### src/rtl/if_id_queue.sv
// if_id_queue: IF/ID decoupling FIFO of the pipelined RISC-V core.
// Buffers fetched (PC, instruction) pairs in a small circular FIFO and
// presents the oldest entry to decode. A flush discards every entry.
// Optional statistics counters are compiled in with `define IFQ_STATS_EN.
//
// Handshake: a transfer happens on a rising edge where valid and ready are
// both high and flush is low. if_ready depends on the occupancy count only,
// so there is no combinational path from id_ready to if_ready. The head
// entry is held stable while id_valid=1 and id_ready=0.
module if_id_queue #(
  parameter int              XLEN      = 64,
  parameter int              ILEN      = 32,
  parameter int              DEPTH     = 2,
  parameter logic [ILEN-1:0] NOP_INSTR = ILEN'(32'h00000013)
) (
  input  logic            clk,
  input  logic            reset,
  input  logic            if_valid,
  input  logic [XLEN-1:0] if_pc,
  input  logic [ILEN-1:0] if_instr,
  output logic            if_ready,
  input  logic            flush,
  input  logic            id_ready,
  output logic            id_valid,
  output logic [XLEN-1:0] id_pc,
  output logic [ILEN-1:0] id_instr,
  output logic [XLEN-1:0] id_pc_plus4
`ifdef IFQ_STATS_EN
  ,
  output logic [31:0]     stall_cycles,
  output logic [31:0]     flushed_entries
`endif
);

  localparam int PW = $clog2(DEPTH);
  localparam int CW = $clog2(DEPTH + 1);

  // Occupancy condition; the only "state machine" of this block, derived
  // from count and kept as a named signal so checkers can bind to it.
  typedef enum logic [1:0] {
    OCC_EMPTY   = 2'd0,
    OCC_PARTIAL = 2'd1,
    OCC_FULL    = 2'd2
  } occ_t;

  logic [XLEN-1:0] pc_mem    [DEPTH];
  logic [ILEN-1:0] instr_mem [DEPTH];
  logic [PW-1:0]   wr_ptr;
  logic [PW-1:0]   rd_ptr;
  logic [CW-1:0]   count;
  occ_t            occ;
  logic            push;
  logic            pop;

  // Classify occupancy from the count.
  always_comb begin
    occ = OCC_PARTIAL;
    if (count == '0)
      occ = OCC_EMPTY;
    else if (count == CW'(DEPTH))
      occ = OCC_FULL;
  end

  assign if_ready = (occ != OCC_FULL);
  assign id_valid = (occ != OCC_EMPTY);
  assign push     = if_valid & if_ready & ~flush;
  assign pop      = id_valid & id_ready & ~flush;

  // Pointer and count update; reset beats flush, flush beats push/pop.
  always_ff @(posedge clk) begin
    if (reset || flush) begin
      wr_ptr <= '0;
      rd_ptr <= '0;
      count  <= '0;
    end else begin
      if (push)
        wr_ptr <= wr_ptr + PW'(1);
      if (pop)
        rd_ptr <= rd_ptr + PW'(1);
      case ({push, pop})
        2'b10:   count <= count + CW'(1);
        2'b01:   count <= count - CW'(1);
        default: count <= count;
      endcase
    end
  end

  // Entry storage; contents are don't-care after reset, so no reset here.
  always_ff @(posedge clk) begin
    if (push) begin
      pc_mem[wr_ptr]    <= if_pc;
      instr_mem[wr_ptr] <= if_instr;
    end
  end

  // Head presentation: NOP with PC 0 when empty, no same-cycle bypass.
  always_comb begin
    id_pc    = '0;
    id_instr = NOP_INSTR;
    if (id_valid) begin
      id_pc    = pc_mem[rd_ptr];
      id_instr = instr_mem[rd_ptr];
    end
  end

  assign id_pc_plus4 = id_pc + XLEN'(4);

`ifdef IFQ_STATS_EN
  logic [32:0] flush_sum;

  // Saturating accumulation of entries discarded by a flush.
  always_comb begin
    flush_sum = {1'b0, flushed_entries} + 33'(count);
  end

  // Stall counter: cycles where fetch offers an entry but the queue is full.
  always_ff @(posedge clk) begin
    if (reset)
      stall_cycles <= '0;
    else if (if_valid && !if_ready && (stall_cycles != '1))
      stall_cycles <= stall_cycles + 32'd1;
  end

  // Flushed-entry counter: adds the pre-flush occupancy, saturating.
  always_ff @(posedge clk) begin
    if (reset)
      flushed_entries <= '0;
    else if (flush)
      flushed_entries <= flush_sum[32] ? '1 : flush_sum[31:0];
  end
`endif

endmodule

### config.mk
export PLATFORM = asap7
export DESIGN_NAME = if_id_queue
export DESIGN_NICKNAME = d
export VERILOG_FILES = /design/src/rtl/if_id_queue.sv
export SDC_FILE = /design/constraint.sdc
export NUM_CORES = 1
export LEC_CHECK = 0
export ABC_AREA = 1
export BUFFER_PORTS_ARGS = -buffer_cell BUFx2_ASAP7_75t_R
export CAP_MARGIN = 20
export CELL_PAD_IN_SITES_DETAIL_PLACEMENT = 0
export CELL_PAD_IN_SITES_GLOBAL_PLACEMENT = 2
export CORE_ASPECT_RATIO = 0.5
export CORE_MARGIN = 2
export CORE_UTILIZATION = 38
export CORNER = WC
export DETAILED_ROUTE_END_ITERATION = 7
export PLACE_DENSITY = 0.87
export SLEW_MARGIN = 20
export SYNTH_ARGS = -nofsm -noshare
export SYNTH_HDL_FRONTEND = slang
export SYNTH_SLANG_ARGS = --single-unit
### constraint.sdc
# times in ps, capacitances in fF
create_clock -name clk -period 1150 [get_ports clk]
set_clock_uncertainty 5 [all_clocks]
set_input_delay 230 -clock clk [delete_from_list [all_inputs] [get_ports clk]]
set_output_delay 230 -clock clk [all_outputs]
set_load 0.5 [all_outputs]
==> results.cfg, run 1 <==
[run_status]
status = completed

[timing]
hold_violations = 0
rsz0062_at_grt = false
max_freq_ghz = 0.9173
setup_viol = 0
tightest_slew_ps = 254.0
slew_viol_final = 0
tns_ps = 0
fin_crit_ps = 1090
post-route-period-util = 0.9480
maxSlewHeadroom = 0.2063

[route]
vias = 13100
drc_errors = 0
drt_pass1_iterations = 4
wl_per_cell_microns = 2.421
drt-initial-drc-count = 156
antenna_left = 0
vias_per_cell = 6.776
wl_microns = 4680

[placed_design]
gp_congestion = 0.5783
place_area_sq_um = 195.7
dp.cells = 1896
hpwl_microns = 3656
portBuffers = 262

[synth]
synth_seq_area_share = 0.3226
syn_inst = 1562
syn-cell-area_sq_um = 178.1
syn_area_per_cell_sq_um = 0.1140
syn_nets = 1663
ys_warn_count = 1
synth_seq_cells = 197
ys_types = 24

[global_routing]
grt.total_usage = 0.08339
grt_max_degree = 94
grt_remaining_overflow = 0
grt_pass1_wl_microns = 6906
grt_pass1_vias = 12080

[cells_and_area]
layout.cells.non_filler = 1933
final_cell_area_sq_um = 207.4
final_util = 0.4488
antenna_cells = 0
syn_to_final_growth_pct = 16.45
drive_above_1_share = 0.3315
final_cell_mix = 329 x NOR2x1, 269 x BUFx2, 228 x NAND2x1
finalNetCount = 1880
final_common_cell = NOR2x1

[worst_setup_path]
crit_top_cell = NOR2x1
crit_chain = INVx5 > BUFx2 > NOR2x1 > OAI21x1 > NOR2x1 > NAND2x1 > NOR2x1 > NAND2x1 > NOR2x1 > AND2x2 > NOR2x2 > BUFx2
critPathSlowestCell = DFFHQNx3
cp_data_arrival_time_ps = 855
critical_path_required_ps = 915
endpoint_kind = output pin
critPathMaxFanout = 58
cp_slowest_stage_delay_ps = 166
critPathKind = reg2out
critPathLaunchType = flip-flop

[clock_tree]
clk_latency_ps = 117
ctsHtreeMaxLevel = 4
clk_pin_slew_worst_paths_ps = 23
clock_path_buffers = 2
ctsHoldBuffers = 0
cts_resized = 0
cts_tree = done
postCtsSetupRepairBufs = 0
cts_root_buffer = BUFx8
clkSinkCount = 197
cts_buffers = 17

[floorplan]
die_x_microns = 34.62
die-area_sq_um = 668.4
core-area_sq_um = 462.1
ioPinCount = 263
rows = 56
start_util = 0.3854
die_h_microns = 19.31

[power]
powerDensity_nw_per_um2 = 2424
p_leak_nw = 2649
finalPower_uw = 502.7
ir_drop_v = 0.001245

[run]
drv_cap = 0

[worst_hold_path]
min_path_type = reg2reg
-- registers in the layout, indices dropped and copies added (netlist names), named ones only --
name / count
count: 2
instr_mem: 64
pc_mem: 128
rd_ptr: 1
wr_ptr: 1
-- metal layers --
metal	vias up	global-route usage	wire [microns]
M1	5257	-	-
M2	7026	0.1733	1796
M3	553	0.1735	2265
M4	262	0.02125	246
M5	0	0.03798	372
M6	0	0	0
M7	-	0	0
-- critical path: cells and delay by family, from the launching register on --
kind / cells / cell delay [ps]
compound gates: 1 / 37
buf+inv: 3 / 257
flops: 1 / 166
simple gates: 8 / 254
-- power by group --
group	total, mW	switching, mW	internal [mW]
clock	0.174	0.0799	0.0941
sequential	0.229	0.0187	0.210
combinational	0.0998	0.0445	0.0534
total	0.503	0.143	0.357
-- logic make-up (layout without fill, tap and decap cells) --
family                    Yosys count  after routing  synth area share
AOI/OAI and AO/OA                 380            380            0.2194
buffers and inverters             289            519           0.09071
xor gates and xnor gates           32             32           0.02882
and+or+nand+nor                   664            664            0.3385
DFF                               197            197            0.3226
-- path summary, 6_finish.rpt --
kind                  from               end  slack [ps]  cells after the start
min          pc_mem[0][63]     pc_mem[0][63]          92                      2
max reg2reg       count[1]  instr_mem[0][13]         469                      9
min reg2reg  pc_mem[0][63]     pc_mem[0][63]          92                      2
max              flip-flop   id_pc_plus4[54]          60                     12
-- area by class of cell --
| class | count | area (sq um) |
|---|---|---|
| Fill cell | 2550 | 254.7 |
| Multi-Input combinational cell | 1076 | 104.5 |
| Sequential cell | 197 | 57.47 |
| Timing Repair Buffer | 281 | 22.23 |
| Inverter | 206 | 9.098 |
| Clock buffer | 18 | 5.745 |
| Clock inverter | 14 | 4.228 |
| Tap cell | 141 | 4.112 |
-- synthesized netlist by cell type --
master,number,area [sq um]
XOR2x2,31,4.972
BUFx3,11,0.9623
NAND3x1,2,0.3208
AOI21x1,51,5.949
OA211x2,2,0.2333
BUFx6f,9,1.312
NAND2x2,8,1.166
INVx3,1,0.07290
OA21x2,168,17.15
XNOR2x2,1,0.1604
AND2x2,37,3.237
AO21x1,96,8.398
INVx2,2,0.1166
NOR2x2,27,3.937
AND3x2,1,0.1021
BUFx4f,5,0.5832
INVx1,203,8.879
AND3x1,30,2.624
OAI21x1,63,7.348
DFFHQNx1,197,57.45
BUFx2,58,4.228
OR2x2,2,0.1750
NAND2x1,228,19.95
NOR2x1,329,28.78
-- through the flow --
stage / setup slack, ps / hold slack (ps)
after floorplan: 448.9 / 89.43
after detailed placement: 183.6 / 91.24
after global placement: 192.3 / 91.60
after global routing: 22.92 / 94.54
after CTS: 52.06 / 92.02
final: 59.83 / 91.86
Note: power is estimated with default switching activity, not from simulation.
==> run 2, diff against run 1 <==
--- a/config.mk
+++ b/config.mk
@@ -7,3 +7,2 @@
 export LEC_CHECK = 0
-export ABC_AREA = 1
 export BUFFER_PORTS_ARGS = -buffer_cell BUFx2_ASAP7_75t_R
==> constraint.sdc (replaced) <==
# times in ps, capacitances in fF
create_clock -name clk -period 1150 [get_ports clk]
set_clock_uncertainty 5 [all_clocks]
set_input_delay 57.5 -clock clk [delete_from_list [all_inputs] [get_ports clk]]
set_output_delay 57.5 -clock clk [all_outputs]
set_load 0.5 [all_outputs]
==> run 2 against run 1 <==
Effect of this change: total power rose by 5.1%; via count fell by 11%; final cell count fell by 10%; worst hold slack got worse by 84 ps; synthesized area fell by 14%; flip-flop and latch count did not move; highest routed layer unchanged.
==> results.cfg, run 2 <==
[run_status]
status = completed

[cells_and_area]
final_util = 0.4716
final_common_cell = BUFx2
syn_to_final_growth_pct = 22.23
finalNetCount = 1688
final_cell_mix = 459 x BUFx2, 200 x AO21x1, 197 x NOR2x1
top_register = pc_mem
antenna_cells = 0
reg_top3 = pc_mem x128, instr_mem x64, count x2
largest_reg_flops = 128
drive_above_1_share = 0.4338

[timing]
rsz0062_at_grt = false
setup_viol = 0
tightest_slew_ps = 250.8
tns_ps = 0
slew_viol_final = 0
hold_violations = 0
post-route-period-util = 0.8627
max_freq_ghz = 1.008
fin_crit_ps = 992.1
maxSlewHeadroom = 0.2163

[route]
vias = 11610
wl_microns = 3740
wl_per_cell_microns = 2.161
antenna_left = 0
drt_pass1_iterations = 4
vias_per_cell = 6.708
drc_errors = 0
drt-initial-drc-count = 246

[power]
ir_drop_v = 0.001295
p_leak_nw = 2436
powerDensity_nw_per_um2 = 2811

[clock_tree]
postCtsSetupRepairBufs = 0
clk_pin_slew_worst_paths_ps = 32
clkSinkCount = 197
cts_tree = done
clk_latency_ps = 123
cts_buffers = 17
cts_root_buffer = BUFx8
cts_resized = 0
clock_path_buffers = 2
ctsHoldBuffers = 197
ctsHtreeMaxLevel = 4

[floorplan]
start_util = 0.3859
core-area_sq_um = 398.8
die_x_microns = 32.46
rows = 52
ioPinCount = 263
die-area_sq_um = 591.7
die_h_microns = 18.23

[synth]
yosysTopAreaCell = DFFHQNx1
synth_seq_cells = 197
synth_top_area_share = 0.3733
synth_fa_ha_area_frac = 0
synth_compound_area_frac = 0.2068
ys_types = 34
syn_area_per_cell_sq_um = 0.1217
synthTopCellsByArea = DFFHQNx1 37%, AO21x1 11%, NOR2x1 11%
synth_flop_cell = DFFHQNx1
synth_comb_area_leader = simple AND/OR/NAND/NOR gates
syn-cell-area_sq_um = 153.9
ys_async_sr_fraction = 0
syn_nets = 1365
synth_most_common_cell = AO21x1
synthXorXnorAreaFrac = 0.03970
synth_seq_area_share = 0.3733
yosys.area_share.simple = 0.2518
ys_warn_count = 1
syn_inst = 1264
yosys-top-cells-count = 200 x AO21x1, 197 x DFFHQNx1, 197 x NOR2x1

[worst_hold_path]
min_path_type = in2reg

[global_routing]
grt_pass1_wl_microns = 5721
grt_max_degree = 85
grt_pass1_vias = 11380
grt.total_usage = 0.07534
grt_remaining_overflow = 0

[worst_setup_path]
critPathMaxFanout = 70
critPathLaunchType = flip-flop
endpoint_kind = output pin
critical_path_required_ps = 1088
crit_chain = BUFx5 > OR2x2 > OAI21x1 > AND3x4 > AND4x1 > AND4x1 > AND4x1 > AND3x1 > OA21x2 > BUFx2
critPathKind = reg2out
crit_top_cell = AND4x1
cp_slowest_stage_delay_ps = 194
cp_data_arrival_time_ps = 930
critPathSlowestCell = DFFHQNx3

[placed_design]
gp_congestion = 0.5553
hpwl_microns = 2767
portBuffers = 262

[run]
drv_cap = 0
[run 2: cell count changes after synthesis, moves of 24 or more]
cell     previous run  this run
OA211x2             2        90
OA21x2            168        15
INVx1             203       109
NOR2x2             27         0
AOI21x1            51        10
AO21x1             96       200
NOR2x1            329       197
BUFx2              58       111
OAI21x1            63         5
BUFx3              11        35
AND4x1              0        26
NAND2x1           228       107
[run 2: path summary, 6_finish.rpt]
path                                     from               end  slack (ps)  cells past startpoint
worst max-delay path                flip-flop   id_pc_plus4[48]         158                     10
worst min-delay path             if_instr[24]  instr_mem[1][24]           8                      4
worst max register to register       count[1]     pc_mem[0][33]         519                      8
worst min register to register  pc_mem[1][36]     pc_mem[1][36]         100                      2
[run 2: critical path: cells and delay by family (launching register included)]
family	cells	cell delay, ps
AND/OR/NAND/NOR	6	397
flip-flops	1	194
buffers and inverters	2	153
AO/OA/AOI/OAI	2	55
[run 2: logic make-up (layout without fill, tap and decap cells)]
| group | after synthesis | after routing |
|---|---|---|
| xor+xnor | 38 | 38 |
| flops | 197 | 197 |
| simple gates | 426 | 426 |
| buf+inv | 279 | 615 |
| compound gates | 324 | 324 |
[run 2: where the power goes]
group	internal, mW	switching [mW]	total (mW)
logic	0.0693	0.0447	0.116
registers	0.217	0.0264	0.244
clock network	0.0889	0.0801	0.169
[run 2: metrics by stage]
step	setup slack [ps]	hold slack [ps]	cell area, sq um	instances	total power, mW
final	157.9	8.358	188.1	1731	0.5286
after global routing	119.0	2.745	188.1	1731	0.5459
after CTS	143.8	9.568	187.1	1727	0.5307
after detailed placement	275.1	92.96	163.0	1498	0.3546
after global placement	285.1	92.68	163.0	1498	0.3530
after floorplan	505.9	65.23	153.9	1264	0.3378
[run 2: area by class of cell]
class | count | area [sq um]
Timing Repair Buffer | 473 | 35.56
Fill cell | 2113 | 210.7
Sequential cell | 197 | 57.47
Clock inverter | 15 | 4.403
Inverter | 110 | 4.826
Tap cell | 131 | 3.820
Multi-Input combinational cell | 788 | 76.69
Clock buffer | 17 | 5.307
[run 2: routing by layer]
metal,wire (microns),GRT usage,share of wire
M5,287,0.03140,0.077
M2,1286,0.1419,0.34
M4,216,0.02137,0.058
M7,0,0,0
M3,1949,0.1700,0.52
M6,0,0,0
==> run 3, diff against run 2 <==
REMOVE_ABC_BUFFERS = 1   (was not set)
==> run 3 against run 2 <==
Effect of this change: die area is the same; non-clock buffer count rose by 1; clock-buffer cell count up 5; worst setup slack gained 12 ps; total power up 2.7%; via count up 1.6%; sequential power hardly changed; maximum frequency grew 1.2%; flip-flop and latch count stayed put; final cell count about the same; clock power grew 8%.
==> results.cfg, run 3 (same netlist as run 2, synthesis figures left out) <==
[placed_design]
portBuffers = 262
gp_congestion = 0.5542
dp.cells = 1501
place_area_sq_um = 163.5
hpwl_microns = 2943

[clock_tree]
cts_buffers = 17
cts_resized = 0
cts_root_buffer = BUFx8
ctsHtreeMaxLevel = 4
postCtsSetupRepairBufs = 0
clk_pin_slew_worst_paths_ps = 22
cts_tree = done
clk_latency_ps = 118
clock_path_buffers = 2
clkSinkCount = 197

[worst_setup_path]
r2r-end = pc_mem[1][57]
critPathKind = reg2out
critPathMaxFanout = 48
r2r_start = count[1]
endpoint_kind = output pin
reg2regPathDepth = 7
critical_path_required_ps = 1088
critPathLaunchType = flip-flop
ff2ff_setup_slack_ps = 540
cp_data_arrival_time_ps = 918

[cells_and_area]
final_cell_area_sq_um = 187.0
largest_reg_flops = 128
top_register = pc_mem
final_common_cell = BUFx2
final_cell_mix = 464 x BUFx2, 200 x AO21x1, 197 x NOR2x1
finalNetCount = 1689
fillers = 2109
layout.cells.non_filler = 1732
drive_above_1_share = 0.4341
reg_top3 = pc_mem x128, instr_mem x64, count x2
syn_to_final_growth_pct = 21.54
antenna_cells = 0

[timing]
tns_ps = 0
hold_violations = 0
slew_viol_final = 0
maxSlewHeadroom = 0.1907
post-route-period-util = 0.8525
max_freq_ghz = 1.020
setup_viol = 0
fin_crit_ps = 980.4
rsz0062_at_grt = false
tightest_slew_ps = 259.0

[power]
ir_drop_v = 0.001176
p_leak_nw = 2429
p_sw_frac = 0.2635
seqPwrFrac = 0.450
clkPwrFrac = 0.336
combPwrFrac = 0.214
switching_power_uw = 143.0
powerDensity_nw_per_um2 = 2902
p_int_uw = 397.3

[worst_hold_path]
holdPathEnd = pc_mem[1][8]
hold_depth = 3
min_path_type = in2reg
min-delay-start = if_pc[8]

[route]
drt_pass1_iterations = 4
dr_wl_m4_microns = 154
wl_m2_microns = 1265
wl_m3_microns = 2176
antenna_left = 0
wl_microns = 3917
vias_per_cell = 6.809
drt-initial-drc-count = 261
drc_errors = 0
vias = 11790
wl_per_cell_microns = 2.262

[floorplan]
rows = 52
ioPinCount = 263
die-area_sq_um = 591.7
core-area_sq_um = 398.8
die_x_microns = 32.46
die_h_microns = 18.23
start_util = 0.3859

[run_status]
status = completed

[global_routing]
grt_pass1_wl_microns = 5910
grt_pass1_vias = 11500
grt_max_degree = 83
grt_remaining_overflow = 0
grt.total_usage = 0.07819

[run]
drv_cap = 0
## run 3: layout make-up
type                       instances  area (sq um)  share of cell area
clock buffer                      22         7.173             0.03836
clock inverter                    10         1.866            0.009979
inverter                         110         4.826             0.02580
multi-input combinational        788         76.69              0.4101
sequential                       197         57.47              0.3073
tap                              131         3.820             0.02043
timing repair buffer             474         35.17              0.1880
## run 3: what timing repair did
action,4_1_cts,5_1_grt
hold buffers,195,4
setup endpoints to repair,0,0
hold endpoints to repair,197,6
## run 3: critical path, cell delays in order, from the launching register on
cell      delay, ps
DFFHQNx3        175
BUFx5           112
NAND2x1          31
OA211x2          58
AND5x2           72
AND4x1           52
AND3x4           51
AND4x1          101
AND3x1           61
OA21x2           36
BUFx2            26
## run 3: stage by stage
step / worst slack, ps / total power [mW] / util / hold WS (ps)
5_1_grt: 144.7 / 0.5584 / 0.4690 / -0.3888
4_1_cts: 177.0 / 0.5441 / 0.4682 / 0.01199
3_5_place_dp: 306.3 / 0.3555 / 0.4099 / 93.17
2_1_floorplan: -544.8 / 0.3411 / - / 65.23
3_3_place_gp: 314.1 / 0.3535 / 0.4099 / 92.80
6_report: 169.6 / 0.5427 / 0.4690 / 2.199
## run 3: routing by layer
| metal | part of all wire | track usage | vias to the layer above |
|---|---|---|---|
| M7 | 0 | 0 | - |
| M6 | 0 | 0 | 2 |
| M5 | 0.082 | 0.03582 | 8 |
| M4 | 0.039 | 0.01449 | 288 |
| M3 | 0.56 | 0.1902 | 546 |
| M2 | 0.32 | 0.1356 | 6243 |
| M1 | - | - | 4706 |
## run 3: how the worst max path moves through the flow
stage,startpoint,to,slack (ps),depth (start not counted)
final,flip-flop,id_pc_plus4[48],170,10
after global routing,flip-flop,id_pc_plus4[48],145,10
after CTS,flip-flop,id_pc_plus4[48],177,10
after detailed placement,flip-flop,id_pc_plus4[48],306,10
after global placement,flip-flop,id_pc_plus4[48],314,10
after floorplan,flip-flop,id_pc_plus4[48],-545,8
## run 3: power groups by stage
stage               Sequential [mW]  Combinational [mW]  Clock (mW)
floorplan                     0.247              0.0945           0
global placement              0.248               0.105           0
detailed placement            0.249               0.107           0
CTS                           0.244               0.116       0.183
global route                  0.246               0.123       0.189
finish                        0.244               0.116       0.182
